**config.mk**
```make
export PLATFORM = ihp-sg13g2
export DESIGN_NAME = popcount_sequencer
export DESIGN_NICKNAME = d
export VERILOG_FILES = /design/src/rtl/popcount_sequencer.sv
export SDC_FILE = /design/constraint.sdc
export NUM_CORES = 1
export LEC_CHECK = 0
export CAP_MARGIN = 20
export CORE_MARGIN = 22
export CORE_UTILIZATION = 60
export DETAILED_ROUTE_END_ITERATION = 8
export DONT_BUFFER_PORTS = 1
export PLACE_DENSITY = 0.79
export SLEW_MARGIN = 20
export SYNTH_ARGS = -nofsm -noshare
export SYNTH_HDL_FRONTEND = slang
export SYNTH_SLANG_ARGS = --single-unit
```
**constraint.sdc**
```tcl
create_clock -name clk -period 1.12 [get_ports clk]
set_clock_uncertainty 0.15 [all_clocks]
set_input_delay 0.112 -clock clk [delete_from_list [all_inputs] [get_ports clk]]
set_output_delay 0.112 -clock clk [all_outputs]
set_load 0.02 [all_outputs]
```
**src/rtl/popcount_sequencer.sv**
```systemverilog
// Multi-cycle popcount controller: streams a WIDTH-bit word three bits per cycle
// through an external 3-input ones-counter cell and accumulates its 2-bit results.
module popcount_sequencer #(
  parameter  int WIDTH = 12,
  localparam int NCH   = WIDTH / 3,
  localparam int CW    = $clog2(WIDTH + 1)
) (
  input  logic             clk,
  input  logic             rst_n,
  input  logic             start,
  input  logic [WIDTH-1:0] din,
  output logic             oc_a,
  output logic             oc_b,
  output logic             oc_c,
  input  logic             oc_y1,
  input  logic             oc_y0,
  output logic             busy,
  output logic             done,
  output logic [CW-1:0]    count
);

  localparam int IW = (NCH > 1) ? $clog2(NCH) : 1;

  typedef enum logic [1:0] {
    IDLE = 2'd0,
    RUN  = 2'd1,
    DONE = 2'd2
  } state_t;

  state_t           state;
  logic [WIDTH-1:0] sr;
  logic [CW-1:0]    acc;
  logic [IW-1:0]    idx;
  logic [CW-1:0]    y_ext;
  logic [CW-1:0]    acc_next;

  // The cell result is at most 3, so zero-extension into CW bits is lossless.
  assign y_ext    = CW'({oc_y1, oc_y0});
  assign acc_next = acc + y_ext;

  // The low three shift-register bits are the current chunk; gated so the cell sees zeros outside RUN.
  assign oc_a = busy & sr[2];
  assign oc_b = busy & sr[1];
  assign oc_c = busy & sr[0];

  always_ff @(posedge clk or negedge rst_n) begin
    if (!rst_n) begin
      state <= IDLE;
      busy  <= 1'b0;
      done  <= 1'b0;
      count <= '0;
      sr    <= '0;
      acc   <= '0;
      idx   <= '0;
    end else begin
      case (state)
        IDLE: begin
          if (start) begin
            sr    <= din;
            acc   <= '0;
            idx   <= '0;
            busy  <= 1'b1;
            state <= RUN;
          end
        end
        RUN: begin
          acc <= acc_next;
          sr  <= sr >> 3;
          idx <= idx + 1'b1;
          if (idx == IW'(NCH - 1)) begin
            count <= acc_next;
            busy  <= 1'b0;
            done  <= 1'b1;
            state <= DONE;
          end
        end
        DONE: begin
          done  <= 1'b0;
          state <= IDLE;
        end
        default: begin
          busy  <= 1'b0;
          done  <= 1'b0;
          state <= IDLE;
        end
      endcase
    end
  end

endmodule

```
**ihp-sg13g2_excerpts/config.mk**
```make
# Some lines of ihp-sg13g2/config.mk
# The design's config.mk overrides what is set with ?=.
export DONT_USE_CELLS += \
sg13g2_lgcp_1 \
sg13g2_sighold \
sg13g2_slgcp_1 \
sg13g2_dfrbp_2
export MIN_ROUTING_LAYER    ?= Metal2
export MAX_ROUTING_LAYER    ?= Metal5
```
**ihp-sg13g2_excerpts/tech.lef**
```lef
# Some lines of ihp-sg13g2/lef/sg13g2_tech.lef
LAYER Metal2
  TYPE ROUTING ;
  DIRECTION VERTICAL ;
  PITCH 0.48 ;
  WIDTH 0.20 ;
END Metal2
LAYER Metal3
  TYPE ROUTING ;
  DIRECTION HORIZONTAL ;
  PITCH 0.42 ;
  WIDTH 0.20 ;
END Metal3
LAYER Metal4
  TYPE ROUTING ;
  DIRECTION VERTICAL ;
  PITCH 0.48 ;
  WIDTH 0.20 ;
END Metal4
LAYER Metal5
  TYPE ROUTING ;
  DIRECTION HORIZONTAL ;
  PITCH 0.42 ;
  WIDTH 0.20 ;
END Metal5
# Some lines of ihp-sg13g2/lef/sg13g2_stdcell.lef
SITE CoreSite
  CLASS CORE ;
  SIZE 0.48 BY 3.78 ;
END CoreSite
```
**ihp-sg13g2_excerpts/setRC.tcl**
```tcl
# Some lines of ihp-sg13g2/setRC.tcl
# Resistance in kohm and capacitance in pF, per um of wire. Final timing uses extracted values instead.
set_layer_rc -layer Metal2 -resistance 2.53519E-03 -capacitance 1.69121E-04
set_layer_rc -layer Metal3 -resistance 1.54329E-03 -capacitance 1.82832E-04
set_layer_rc -layer Metal4 -resistance 6.31424E-04 -capacitance 1.66454E-04
set_layer_rc -layer Metal5 -resistance 6.84051E-04 -capacitance 8.57431E-05
set_wire_rc -signal -resistance 2.07259E-03 -capacitance 1.73072E-04
set_wire_rc -clock -resistance 2.48603E-03 -capacitance 1.44812E-04
```
**ihp-sg13g2_excerpts/cells.lib**
```liberty
/* Excerpt of the cell library that the flow read, with its values unchanged. Cells: for some kinds
   of gate, the type with the most instances after synthesis of the first run. It also covers part
   of the worst setup path after synthesis of the first run. Delay tables are given for some arcs of
   that path, cut to the rows and columns near its slews and loads. Of an arc's conditions, only
   those that set its delay on the path are kept. Further tables are examples, with their first few
   index points only. Other cells, attributes and tables are omitted. */
/* ihp-sg13g2/lib/sg13g2_stdcell_typ_1p20V_25C.lib */
library (sg13g2_stdcell_typ_1p20V_25C) {
  delay_model : table_lookup;
  capacitive_load_unit (1,pf);
  leakage_power_unit : "1pW";
  time_unit : "1ns";
  voltage_unit : "1V";
  input_threshold_pct_fall : 50;
  input_threshold_pct_rise : 50;
  nom_temperature : 25;
  nom_voltage : 1.2;
  output_threshold_pct_fall : 50;
  output_threshold_pct_rise : 50;
  slew_lower_threshold_pct_fall : 20;
  slew_lower_threshold_pct_rise : 20;
  slew_upper_threshold_pct_fall : 80;
  slew_upper_threshold_pct_rise : 80;
  operating_conditions (sg13g2_stdcell_typ_1p20V_25C) {
    process : 1;
    temperature : 25;
    voltage : 1.2;
  }
  power_lut_template (POWER_7x7ds1) {
    variable_1 : input_transition_time;
    variable_2 : total_output_net_capacitance;
  }
  lu_table_template (TIMING_DELAY_7x7ds1) {
    variable_1 : input_net_transition;
    variable_2 : total_output_net_capacitance;
  }
  power_lut_template (passive_POWER_7x1ds1) {
    variable_1 : input_transition_time;
  }
  cell (sg13g2_buf_16) {
    area : 45.36;
    pin (X) {
      direction : "output";
      function : "A";
      timing () {
        related_pin : "A";
        timing_sense : positive_unate;
        timing_type : combinational;
        cell_rise (TIMING_DELAY_7x7ds1) {
          index_1 ("0.0186, 0.0966");
          index_2 ("0.001, 0.3744");
          values ( \
            "0.0559696, 0.129942", \
            "0.09361, 0.168776" \
          );
        }
      }
    }
    pin (A) {
      direction : "input";
      capacitance : 0.0170499;
    }
  }
  cell (sg13g2_buf_8) {
    area : 23.5872;
    pin (X) {
      direction : "output";
      function : "A";
      timing () {
        related_pin : "A";
        timing_sense : positive_unate;
        timing_type : combinational;
        cell_rise (TIMING_DELAY_7x7ds1) {
          index_1 ("0.0186, 0.0966, 0.174");
          index_2 ("0.001, 0.1872");
          values ( \
            "0.0558704, 0.128711", \
            "0.0936785, 0.167695", \
            "0.118276, 0.194256" \
          );
        }
      }
    }
    pin (A) {
      direction : "input";
      capacitance : 0.00856578;
    }
  }
  cell (sg13g2_dfrbpq_1) {
    area : 48.9888;
    cell_leakage_power : 510.516;
    pin (Q) {
      direction : "output";
      function : "IQ";
      timing () {
        related_pin : "CLK";
        timing_sense : non_unate;
        timing_type : rising_edge;
        cell_rise (TIMING_DELAY_7x7ds1) {
          index_1 ("0.0186, 0.0966, 0.174");
          index_2 ("0.001, 0.0234");
          values ( \
            "0.156312, 0.221556", \
            "0.193883, 0.259702", \
            "0.219552, 0.28525" \
          );
        }
      }
    }
    pin (CLK) {
      direction : "input";
      capacitance : 0.00276968;
      internal_power () {
        rise_power (passive_POWER_7x1ds1) {
          index_1 ("0.0186, 0.0966");
          values ( \
            "0.0110468, 0.0106605" \
          );
        }
      }
    }
    pin (D) {
      direction : "input";
      capacitance : 0.00141962;
    }
    pin (RESET_B) {
      direction : "input";
      capacitance : 0.00508666;
    }
    ff (IQ,IQN) {
      clear : "RESET_B'";
      clocked_on : "CLK";
      next_state : "D";
    }
  }
  cell (sg13g2_mux2_1) {
    area : 18.144;
    cell_leakage_power : 246.339;
    pin (X) {
      direction : "output";
      function : "(!S*A0)+(S*A1)";
      timing () {
        related_pin : "A0";
        timing_sense : positive_unate;
        timing_type : combinational;
        cell_fall (TIMING_DELAY_7x7ds1) {
          index_1 ("0.0186, 0.0966");
          index_2 ("0.001, 0.0234");
          values ( \
            "0.0971854, 0.171616", \
            "0.128783, 0.204304" \
          );
        }
      }
      timing () {
        related_pin : "S";
        timing_sense : negative_unate;
        timing_type : combinational;
        when : "(A0 * !A1)";
        cell_fall (TIMING_DELAY_7x7ds1) {
          index_1 ("0.0186, 0.0966, 0.174");
          index_2 ("0.001, 0.0234, 0.039");
          values ( \
            "0.138607, 0.204684, 0.240811", \
            "0.171992, 0.237997, 0.274246", \
            "0.193266, 0.259153, 0.295551" \
          );
        }
      }
      internal_power () {
        related_pin : "S";
        rise_power (POWER_7x7ds1) {
          index_1 ("0.0186, 0.0966, 0.174");
          index_2 ("0.001, 0.0234");
          values ( \
            "0.00907677, 0.00945737", \
            "0.00898543, 0.00934673", \
            "0.00895423, 0.00924473" \
          );
        }
      }
    }
    pin (A0) {
      direction : "input";
      capacitance : 0.00278055;
    }
    pin (A1) {
      direction : "input";
      capacitance : 0.00288461;
    }
    pin (S) {
      direction : "input";
      capacitance : 0.00505031;
    }
  }
  cell (sg13g2_nand2_1) {
    area : 7.2576;
    cell_leakage_power : 81.2456;
    pin (Y) {
      direction : "output";
      function : "!(A*B)";
    }
    pin (A) {
      direction : "input";
      capacitance : 0.00288593;
    }
    pin (B) {
      direction : "input";
      capacitance : 0.00297812;
    }
  }
  cell (sg13g2_nand2b_2) {
    area : 14.5152;
    pin (Y) {
      direction : "output";
      function : "!(!A_N*B)";
      timing () {
        related_pin : "A_N";
        timing_sense : positive_unate;
        timing_type : combinational;
        cell_rise (TIMING_DELAY_7x7ds1) {
          index_1 ("0.0186, 0.0966, 0.174");
          index_2 ("0.001, 0.0468, 0.078");
          values ( \
            "0.0679004, 0.13623, 0.179769", \
            "0.107314, 0.176272, 0.219833", \
            "0.133942, 0.204032, 0.247426" \
          );
        }
      }
    }
    pin (A_N) {
      direction : "input";
      capacitance : 0.00219968;
    }
    pin (B) {
      direction : "input";
      capacitance : 0.00561566;
    }
  }
  cell (sg13g2_o21ai_1) {
    area : 9.072;
    cell_leakage_power : 126.64;
    pin (Y) {
      direction : "output";
      function : "!((A1+A2)*B1)";
    }
    pin (A1) {
      direction : "input";
      capacitance : 0.00337155;
    }
    pin (A2) {
      direction : "input";
      capacitance : 0.0033406;
    }
    pin (B1) {
      direction : "input";
      capacitance : 0.00320963;
    }
  }
}
```
# Cells and area after synthesis of the first run, for the excerpt's cell types

Instances and area:

| cell type                     | number | total area (um^2) |
|---|---|---|
| dfrbpq_1                      | 26     | 1273.7 |
| mux2_1                        | 15     | 272.2 |
| o21ai_1                       | 12     | 108.9 |
| nand2_1                       | 9      | 65.3 |
| buf_8                         | 2      | 47.2 |
| buf_16                        | 1      | 45.4 |
| nand2b_2                      | 1      | 14.5 |
| types not in the excerpt (15) | 50     | 511.5 |
| total                         | 116    | 2338.6 |

# Cell delays on the worst setup path before layout of the first run

Ideal clock, no wire load.

Path type: register to register
Launch clock arrival: 0.0000 ns

Arc by arc:

| cell type | arc    | edge in and out | slew at the input (ns) | fanout | load (pF) | cell delay (ns) |
|---|---|---|---|---|---|---|
| dfrbpq_1  | CLK->Q | rise->rise      | 0.0000                 | 8      | 0.0227    | 0.2104 |
| nand2b_2  | A_N->Y | rise->rise      | 0.1004                 | 1      | 0.0087    | 0.1202 |
| buf_8     | A->X   | rise->rise      | 0.0414                 | 7      | 0.0464    | 0.0847 |
| buf_16    | A->X   | rise->rise      | 0.0372                 | 10     | 0.0419    | 0.0731 |
| mux2_1    | S->X   | rise->fall      | 0.0252                 | 1      | 0.0027    | 0.1466 |
| mux2_1    | A0->X  | fall->fall      | 0.0347                 | 1      | 0.0014    | 0.1052 |

Arrival time: 0.7401 ns
Required time: 0.8483 ns
Path slack: 0.1082 ns

==> impl_metrics.tcl, run 1 <==
set metrics [dict create \
    sw_frac_of_total_pct 26.49 \
    drive_gt1_share_pct 10.96 \
    port_buffers 0 \
    ys_seq_area_share_pct 54.47 \
    cts_tree "built" \
    clk_path_buf_depth 2 \
    grt_max_degree 27 \
    grt_pass1_wl_mm 6.235 \
    grt_pass1_vias 959 \
    grt_use_total_pct 5.312 \
    power.internal_uw 2576 \
    yosysWarnings 1 \
    wl_metal3_mm 1.599 \
    dp_hpwl_mm 2.730 \
    firstDrtPassIters 4 \
    io_pins 26 \
    slew_headroom_pct 92.54 \
    wl_metal4_um 130 \
    worst-slew-pin-transition_ns 0.1871 \
    antennaDiodeCount 0 \
    syn_nets 133 \
    routed_via_density 6.336 \
    finalCriticalPeriod_ns 1.053 \
    synth-seq-cells 26 \
    critPathTopFamily "multiplexers" \
    rsz0062_at_grt "no" \
    coreArea_sq_um 3745 \
    yosys.area.top_type "dfrbpq_1" \
    pwr-share-seq_pct 59.1 \
    fin_setup_tns_ns 0 \
    multiInputGateArea_sq_um 925.3 \
    dr.first_iter.drc_count 99 \
    fill_cells 170 \
    status "finished with violations" \
    placed_area_sq_um 2315 \
    setup_viol 0 \
    drv_cap 0 \
    critPathKind "register to register" \
    cts_buffers 5 \
    crit_slowest_cell "dfrbpq_1" \
    metal2_length_mm 2.282 \
    num_vias 925 \
    worst-endpoint-arrival_ns 1.00 \
    wl_per_cell_um 27.49 \
    fin_area_sq_um 2645 \
    routed_wl_mm 4.013 \
    cp_cell_sequence "nand2b_2 > buf_4 > buf_1 > mux2_2 > mux2_1" \
    powerDensity_nw_per_um2 1325 \
    insertion_delay_ns 0.21 \
    cts.reportedPaths.clkPinSlew_ns 0.07 \
    synthCells 116 \
    drv_fanout 0 \
    nets 163 \
    initial_core_util_pct 62.45 \
    hold_violations 26 \
    synth_area_leaders "dfrbpq_1 54%, mux2_1 12%, o21ai_1 4.7%" \
    cp-start-kind "register" \
    cp_num_buf_inv 2 \
    yosysTopAreaCellShare_pct 54.47 \
    violations "negative hold slack" \
    synth_area_per_cell_sq_um 20.16 \
    crit_fanout 4 \
    regArea_sq_um 1274 \
    final_common_cell "dfrbpq_1" \
    cts_root_buf "buf_2" \
    tap_cells 0 \
    slew_violations 0 \
    cts_hold_buf 14 \
    syn_area_sq_um 2339 \
    p_sw_uw 928.2 \
    p_leak_uw 0.08727 \
    grt_overflow 0 \
    layout_common_cells "26 x dfrbpq_1, 15 x mux2_1, 14 x dlygate4sd3_1, 12 x o21ai_1" \
    comb_power_share_pct 32.8 \
    fin_crit_sh_pct 94.03 \
    die_h_um 106.4 \
    hold_path.class "input pin to asynchronous set/reset pin" \
    drc 0 \
    peakVddDrop_mv 6.656 \
    worstSetupEndpointType "register" \
    whs_ns -0.1521 \
    yosys.cell_types.count 22 \
    fmax_mhz 949.5 \
    area_delta_synth_final_pct 13.11 \
    place.gp.congestion 0.5074 \
    antenna_found_initial 0 \
    ant_nets 0 \
    htree_num_levels 2 \
    cts.sinks 26 \
    crit_required_ns 1.07 \
    rows 16 \
    clkPwrFrac_pct 8.1 \
    cpPeakStageDelay_ns 0.22 \
    fp.dieW_um 106.4 \
    die_area_sq_um 11330 \
]
final timing paths:
path,depth (start not counted),slack (ns),to,from
max,5,0.07,sr[3],state[1]
max in group asynchronous,0,0.95,sr[7],rst_n
min,0,-0.15,count[0],rst_n
min in group clk,4,0.04,acc[3],oc_y0
min reg2reg,1,0.16,busy,state[1]
max reg2reg,5,0.07,sr[3],state[1]
synthesized netlist by cell type, drive strengths merged:
| cell type | number |
|---|---|
| nor2b | 1 |
| and2 | 3 |
| nand2 | 9 |
| dfrbpq | 26 |
| o21ai | 12 |
| buf | 4 |
| nor3 | 1 |
| nand4 | 1 |
| nand2b | 5 |
| a22oi | 5 |
| nor2 | 7 |
| nand3 | 2 |
| inv | 7 |
| mux2 | 19 |
| xnor2 | 5 |
| a21oi | 6 |
| a21o | 3 |
cell type report:
type	count	area share [%]
Clock inverter	2	0.4115
Inverter	7	1.440
Sequential cell	26	48.15
Multi-Input combinational cell	79	34.98
Timing Repair Buffer	27	13.31
Clock buffer	5	1.715
logic make-up after synthesis:
| logic type | after synthesis | synth area share (%) |
|---|---|---|
| compound gates | 26 | 10.93 |
| buf+inv | 11 | 5.974 |
| xor+xnor | 5 | 3.103 |
| flops | 26 | 54.47 |
| simple gates | 29 | 10.47 |
| mux | 19 | 15.05 |
registers in the layout, indices dropped and copies added (netlist names):
| signal | flops |
|---|---|
| acc | 4 |
| busy | 1 |
| count | 4 |
| done | 1 |
| idx | 2 |
| sr | 12 |
| state | 2 |
timing repair:
| action | in CTS | in global routing |
|---|---|---|
| gates cloned | 0 | 0 |
| pin swaps | 1 | 1 |
| resized for setup | 0 | 0 |
| hold endpoints to repair | 41 | 26 |
| endpoints found under the setup margin | 1 | 2 |
| setup buffers | 2 | 3 |
metrics by stage:
step                      utilization, %  hold WS [ns]  total power, uW  instances  setup WS, ns
after floorplan                        -       0.05901             3043        116        0.1082
after global placement             61.82       0.07019             3109        120       0.07066
after detailed placement           61.82       0.07021             3159        120       0.01315
after CTS                          69.86       -0.1489             3474        143       0.03363
after global routing               70.64       -0.1753             3689        146      0.001648
final                              70.64       -0.1521             3505        146       0.06686
per-layer routing:
| metal | up-vias | part of all wire (%) | GRT usage [%] |
|---|---|---|---|
| Metal2 | 415 | 57 | 15.14 |
| Metal3 | 29 | 40 | 7.211 |
| Metal5 | - | 0 | 0 |
| Metal1 | 481 | - | - |
| Metal4 | 0 | 3.2 | 0 |
power by group through the flow:
stage	logic (uW)	clock network (uW)	registers, uW
finish	1150	285	2070
global route	1260	317	2110
CTS	1110	288	2080
detailed placement	1050	0	2110
global placement	1020	0	2090
floorplan	999	0	2040
(Power assumes the default switching activity.)
==> run 2: changes to the inputs <==
- CORE_AREA: not set -> 22 22 85 88
- CORE_MARGIN: 22 -> not set
- CORE_UTILIZATION: 60 -> not set
- CTS_BUF_LIST: not set -> sg13g2_buf_4
- DIE_AREA: not set -> 0 0 107 110
- RECOVER_POWER: not set -> 100
==> run 2 against run 1 <==
Against the previous run: the run still ends with negative hold slack unresolved; critical path type unchanged; first-iteration DRC count shrank 27%; sequential share of layout area up 1.9 points; maximum frequency is 1.1% lower; sequential power barely moved.
==> impl_metrics.tcl, run 2 (synthesis results as in run 1) <==
set metrics [dict create \
    hold_violations 26 \
    sw_frac_of_total_pct 26.44 \
    drv_fanout 0 \
    largest_reg_flops 12 \
    ant_nets 0 \
    wl_per_cell_um 28.80 \
    fin_setup_tns_ns 0 \
    regArea_sq_um 1274 \
    crit_fanout 7 \
    cp-endpoint "sr[7]" \
    num_vias 899 \
    reg2reg_to "sr[7]" \
    cp-start-kind "register" \
    io_pins 26 \
    worstSetupEndpointType "register" \
    p_sw_uw 927.3 \
    violations "negative hold slack" \
    die_h_um 110 \
    worst-endpoint-arrival_ns 0.99 \
    metal2_length_mm 2.290 \
    routed_wl_mm 3.946 \
    pwr-share-seq_pct 59.4 \
    grt_use_total_pct 4.843 \
    grt_pass1_wl_mm 6.040 \
    fill_cells 199 \
    critPathKind "register to register" \
    final_common_cell "dfrbpq_1" \
    top_regs "sr (12), acc (4), count (4)" \
    p_leak_uw 0.1095 \
    layout_common_cells "26 x dfrbpq_1, 15 x mux2_1, 12 x o21ai_1, 10 x dlygate4sd3_1" \
    whs_ns -0.1316 \
    r2r_slack_ns 0.06 \
    wl_metal4_um 193 \
    hold_path.class "input pin to asynchronous set/reset pin" \
    firstDrtPassIters 4 \
    grt_max_degree 27 \
    setup_viol 0 \
    cpPeakStageDelay_ns 0.23 \
    cts_root_buf "buf_4" \
    slew_headroom_pct 92.04 \
    comb_power_share_pct 30.4 \
    cts_buffers 5 \
    peakVddDrop_mv 6.803 \
    htree_num_levels 2 \
    tap_cells 0 \
    largest_register "sr" \
    grt_pass1_vias 881 \
    wl_metal3_mm 1.462 \
    power.internal_uw 2580 \
    drv_cap 0 \
    crit_start "state[0]" \
    die_area_sq_um 11770 \
    setup_slack_ns 0.05529 \
    critPathTopFamily "buffers and inverters" \
    antenna_found_initial 0 \
    routed_via_density 6.562 \
    cts.sinks 26 \
    initial_core_util_pct 57.88 \
    utilization_pct 63.00 \
    insertion_delay_ns 0.19 \
    r2r-start "state[0]" \
    cts_tree "built" \
    fin_crit_sh_pct 95.06 \
    port_buffers 0 \
    clk_path_buf_depth 2 \
    area_delta_synth_final_pct 8.844 \
    finalCriticalPeriod_ns 1.065 \
    cp_num_buf_inv 1 \
    rsz0062_at_grt "no" \
    status "finished with violations" \
    clkPwrFrac_pct 10.2 \
    antennaDiodeCount 0 \
    multiInputGateArea_sq_um 925.3 \
    drive_gt1_share_pct 9.489 \
    fmax_mhz 939.2 \
    dp_slack_ns 0.08042 \
    dp_hpwl_mm 2.878 \
    cts_setup_buffers 0 \
    grt_overflow 0 \
    dr.first_iter.drc_count 72 \
    rr_worst_depth 3 \
    worst-slew-pin-transition_ns 0.1997 \
    cts_resized 0 \
    slew_violations 0 \
    crit_cells 3 \
    cts_hold_buf 10 \
    cts.reportedPaths.clkPinSlew_ns 0.05 \
    coreArea_sq_um 4041 \
    crit_slowest_cell "buf_1" \
    fp.dieW_um 107 \
    rows 17 \
    nets 154 \
    crit_required_ns 1.04 \
    powerDensity_nw_per_um2 1378 \
    drc 0 \
    place.gp.congestion 0.4577 \
    cp_cell_sequence "o21ai_1 > buf_1 > mux2_1" \
]
run 2: routing by layer:
| metal | part of all wire (%) | track usage, % | vias to the layer above |
|---|---|---|---|
| Metal3 | 37 | 6.274 | 31 |
| Metal1 | - | - | 463 |
| Metal2 | 58 | 13.97 | 405 |
| Metal4 | 4.9 | 0 | 0 |
| Metal5 | 0 | 0 | - |
run 2: layout make-up:
cell class | count | share of cell area [%]
sequential | 26 | 50.04
multi-input combinational | 79 | 36.35
timing repair buffer | 18 | 8.838
clock buffer | 5 | 2.851
inverter | 7 | 1.497
clock inverter | 2 | 0.4277
run 2: through the flow:
stage / total power, uW / instance area [sq um] / instances
finish: 3507 / 2546 / 137
CTS: 3521 / 2546 / 137
global placement: 3067 / 2299 / 120
floorplan: 3043 / 2339 / 116
detailed placement: 3140 / 2299 / 120
global route: 3675 / 2546 / 137
run 2: worst min-delay path by stage:
stage                     startpoint       end  slack, ns
after CTS                      rst_n  count[2]      -0.13
after global placement         rst_n  count[0]       0.07
after global routing           rst_n  count[0]      -0.14
after detailed placement       rst_n  count[0]       0.08
after floorplan                rst_n    acc[0]       0.06
final                          rst_n  count[0]      -0.13
run 2: power groups by stage:
stage,combinational [uW],sequential [uW],clock (uW)
2_1_floorplan,999,2040,0
3_3_place_gp,983,2080,0
3_5_place_dp,1040,2110,0
4_1_cts,1060,2090,369
5_1_grt,1170,2120,392
6_report,1070,2080,358
run 2: worst register-to-register path: stages (launching register included):
cell	delay (ns)
dfrbpq_1	0.21
o21ai_1	0.16
buf_1	0.23
mux2_1	0.20
==> run 3: changes to the inputs <==
- clock period: 1.12 -> 1.3 ns (I/O delays scaled with it)
==> run 3 against run 2 <==
Against the previous run: the flow now finishes without violations; final area fell by 1.6%; first-iteration DRC count fell by 25%; sequential power fell by 13%; via count rose by 2.2%; power fell by 13%; worst setup slack improved by 0.061 ns; critical endpoint is now acc[1]; largest cell class unchanged.
==> impl_metrics.tcl, run 3 (synthesis results as in run 1) <==
set metrics [dict create \
    cp-start-kind "register" \
    cts_root_buf "buf_4" \
    htree_num_levels 2 \
    cts.sinks 26 \
    cpPeakStageDelay_ns 0.28 \
    rows 17 \
    power.internal_uw 2207 \
    worst_path_most_repeated_cell "a21o_1" \
    die_area_sq_um 11770 \
    firstDrtPassIters 4 \
    routed_wl_mm 4.066 \
    nets 154 \
    fmax_mhz 844.5 \
    grt_max_degree 27 \
    drc 0 \
    setup_viol 0 \
    pwr-share-seq_pct 59.7 \
    holdPathStages 2 \
    fp.dieW_um 107 \
    die_h_um 110 \
    insertion_delay_ns 0.20 \
    finalCriticalPeriod_ns 1.184 \
    area_delta_synth_final_pct 7.137 \
    largest_reg_flops 12 \
    largest_register "sr" \
    fin_cells 137 \
    crit_required_ns 1.23 \
    p_leak_uw 0.1133 \
    cp_cell_sequence "nand2b_2 > buf_1 > inv_1 > a21o_1 > a21o_1" \
    fin_setup_tns_ns 0 \
    cts_resized 0 \
    coreArea_sq_um 4041 \
    rsz0062_at_grt "no" \
    comb_power_share_pct 29.8 \
    dr.first_iter.drc_count 54 \
    initial_core_util_pct 57.88 \
    drv_fanout 0 \
    grt_pass1_vias 920 \
    clkPwrFrac_pct 10.4 \
    clk_path_buf_depth 2 \
    p_sw_uw 827.0 \
    dp_hpwl_mm 3.003 \
    ant_nets 0 \
    worst-endpoint-arrival_ns 1.12 \
    port_buffers 0 \
    drive_gt1_share_pct 8.029 \
    hold_path.class "input pin to register" \
    cts.reportedPaths.clkPinSlew_ns 0.05 \
    cts_hold_buf 6 \
    powerDensity_nw_per_um2 1211 \
    antenna_found_initial 0 \
    hold_violations 0 \
    status "finished, final reports clean" \
    worst-slew-pin-transition_ns 0.2253 \
    antennaDiodeCount 0 \
    sw_frac_of_total_pct 27.25 \
    tap_cells 0 \
    crit_slowest_cell "dfrbpq_1" \
    final_common_cell "dfrbpq_1" \
    place.gp.congestion 0.4580 \
    wl_per_cell_um 29.68 \
    grt_pass1_wl_mm 6.170 \
    fin_crit_sh_pct 91.09 \
    num_vias 919 \
    critPathKind "register to register" \
    top_regs "sr (12), acc (4), count (4)" \
    slew_headroom_pct 91.01 \
    grt_use_total_pct 5.059 \
    rr_worst_depth 5 \
    layout_common_cells "26 x dfrbpq_1, 15 x mux2_1, 12 x o21ai_1, 12 x buf_1" \
    place_inst 119 \
    grt_overflow 0 \
    io_pins 26 \
    slew_violations 0 \
    drv_cap 0 \
    cts_tree "built" \
    r2r_slack_ns 0.12 \
    routed_via_density 6.708 \
    cts_setup_buffers 0 \
    worstSetupEndpointType "register" \
    cts_buffers 5 \
    peakVddDrop_mv 7.648 \
    crit_fanout 8 \
]
-- run 3: changes by cell type in the layout (fill, tap and decap cells not counted) --
cell,change
buf_2,-2
buf_1,+6
dlygate4sd3_1,-4
-- run 3: metrics by stage --
step	instance area, sq um	power [uW]	worst slack, ns	hold slack (ns)	util, %
final	2506	3035	0.1158	0.005810	62.01
after global routing	2506	3196	0.01260	0.0001439	62.01
after CTS	2469	3045	0.04174	0.001814	61.11
after detailed placement	2288	2711	0.1322	0.09230	56.62
after global placement	2288	2644	0.1703	0.09173	56.62
after floorplan	2339	2621	0.2882	0.07701	-
-- run 3: layout make-up --
| class | instances | area (sq um) |
|---|---|---|
| inverters | 7 | 38.10 |
| fillers | 188 | 1535 |
| multi-input cells | 79 | 925.3 |
| repair buffers | 18 | 185.1 |
| clock buffers | 5 | 72.58 |
| flip-flops and latches | 26 | 1274 |
| clock inverters | 2 | 10.89 |
-- run 3: critical path: cells and delay by family (launching register included) --
family / cells / cell delay [ns]
flops: 1 / 0.28
buf+inv: 2 / 0.24
compound gates: 2 / 0.22
simple gates: 1 / 0.18
-- run 3: final timing paths --
check	start	to
max	state[0]	acc[1]
min	din[4]	sr[4]
max reg2reg	state[0]	acc[1]
min reg2reg	sr[5]	sr[5]
max in group asynchronous	rst_n	count[0]
min in group asynchronous	rst_n	sr[6]
-- run 3: power by group through the flow --
stage / logic, uW / registers (uW) / clock network (uW)
floorplan: 861 / 1760 / 0
global placement: 821 / 1820 / 0
detailed placement: 872 / 1840 / 0
CTS: 899 / 1820 / 322
global route: 992 / 1850 / 351
finish: 906 / 1810 / 316
-- run 3: layer usage --
layer / wire (um) / track usage (%)
Metal4: 147 / 0.1634
Metal3: 1630 / 7.102
Metal2: 2288 / 13.73
Metal5: 0 / 0
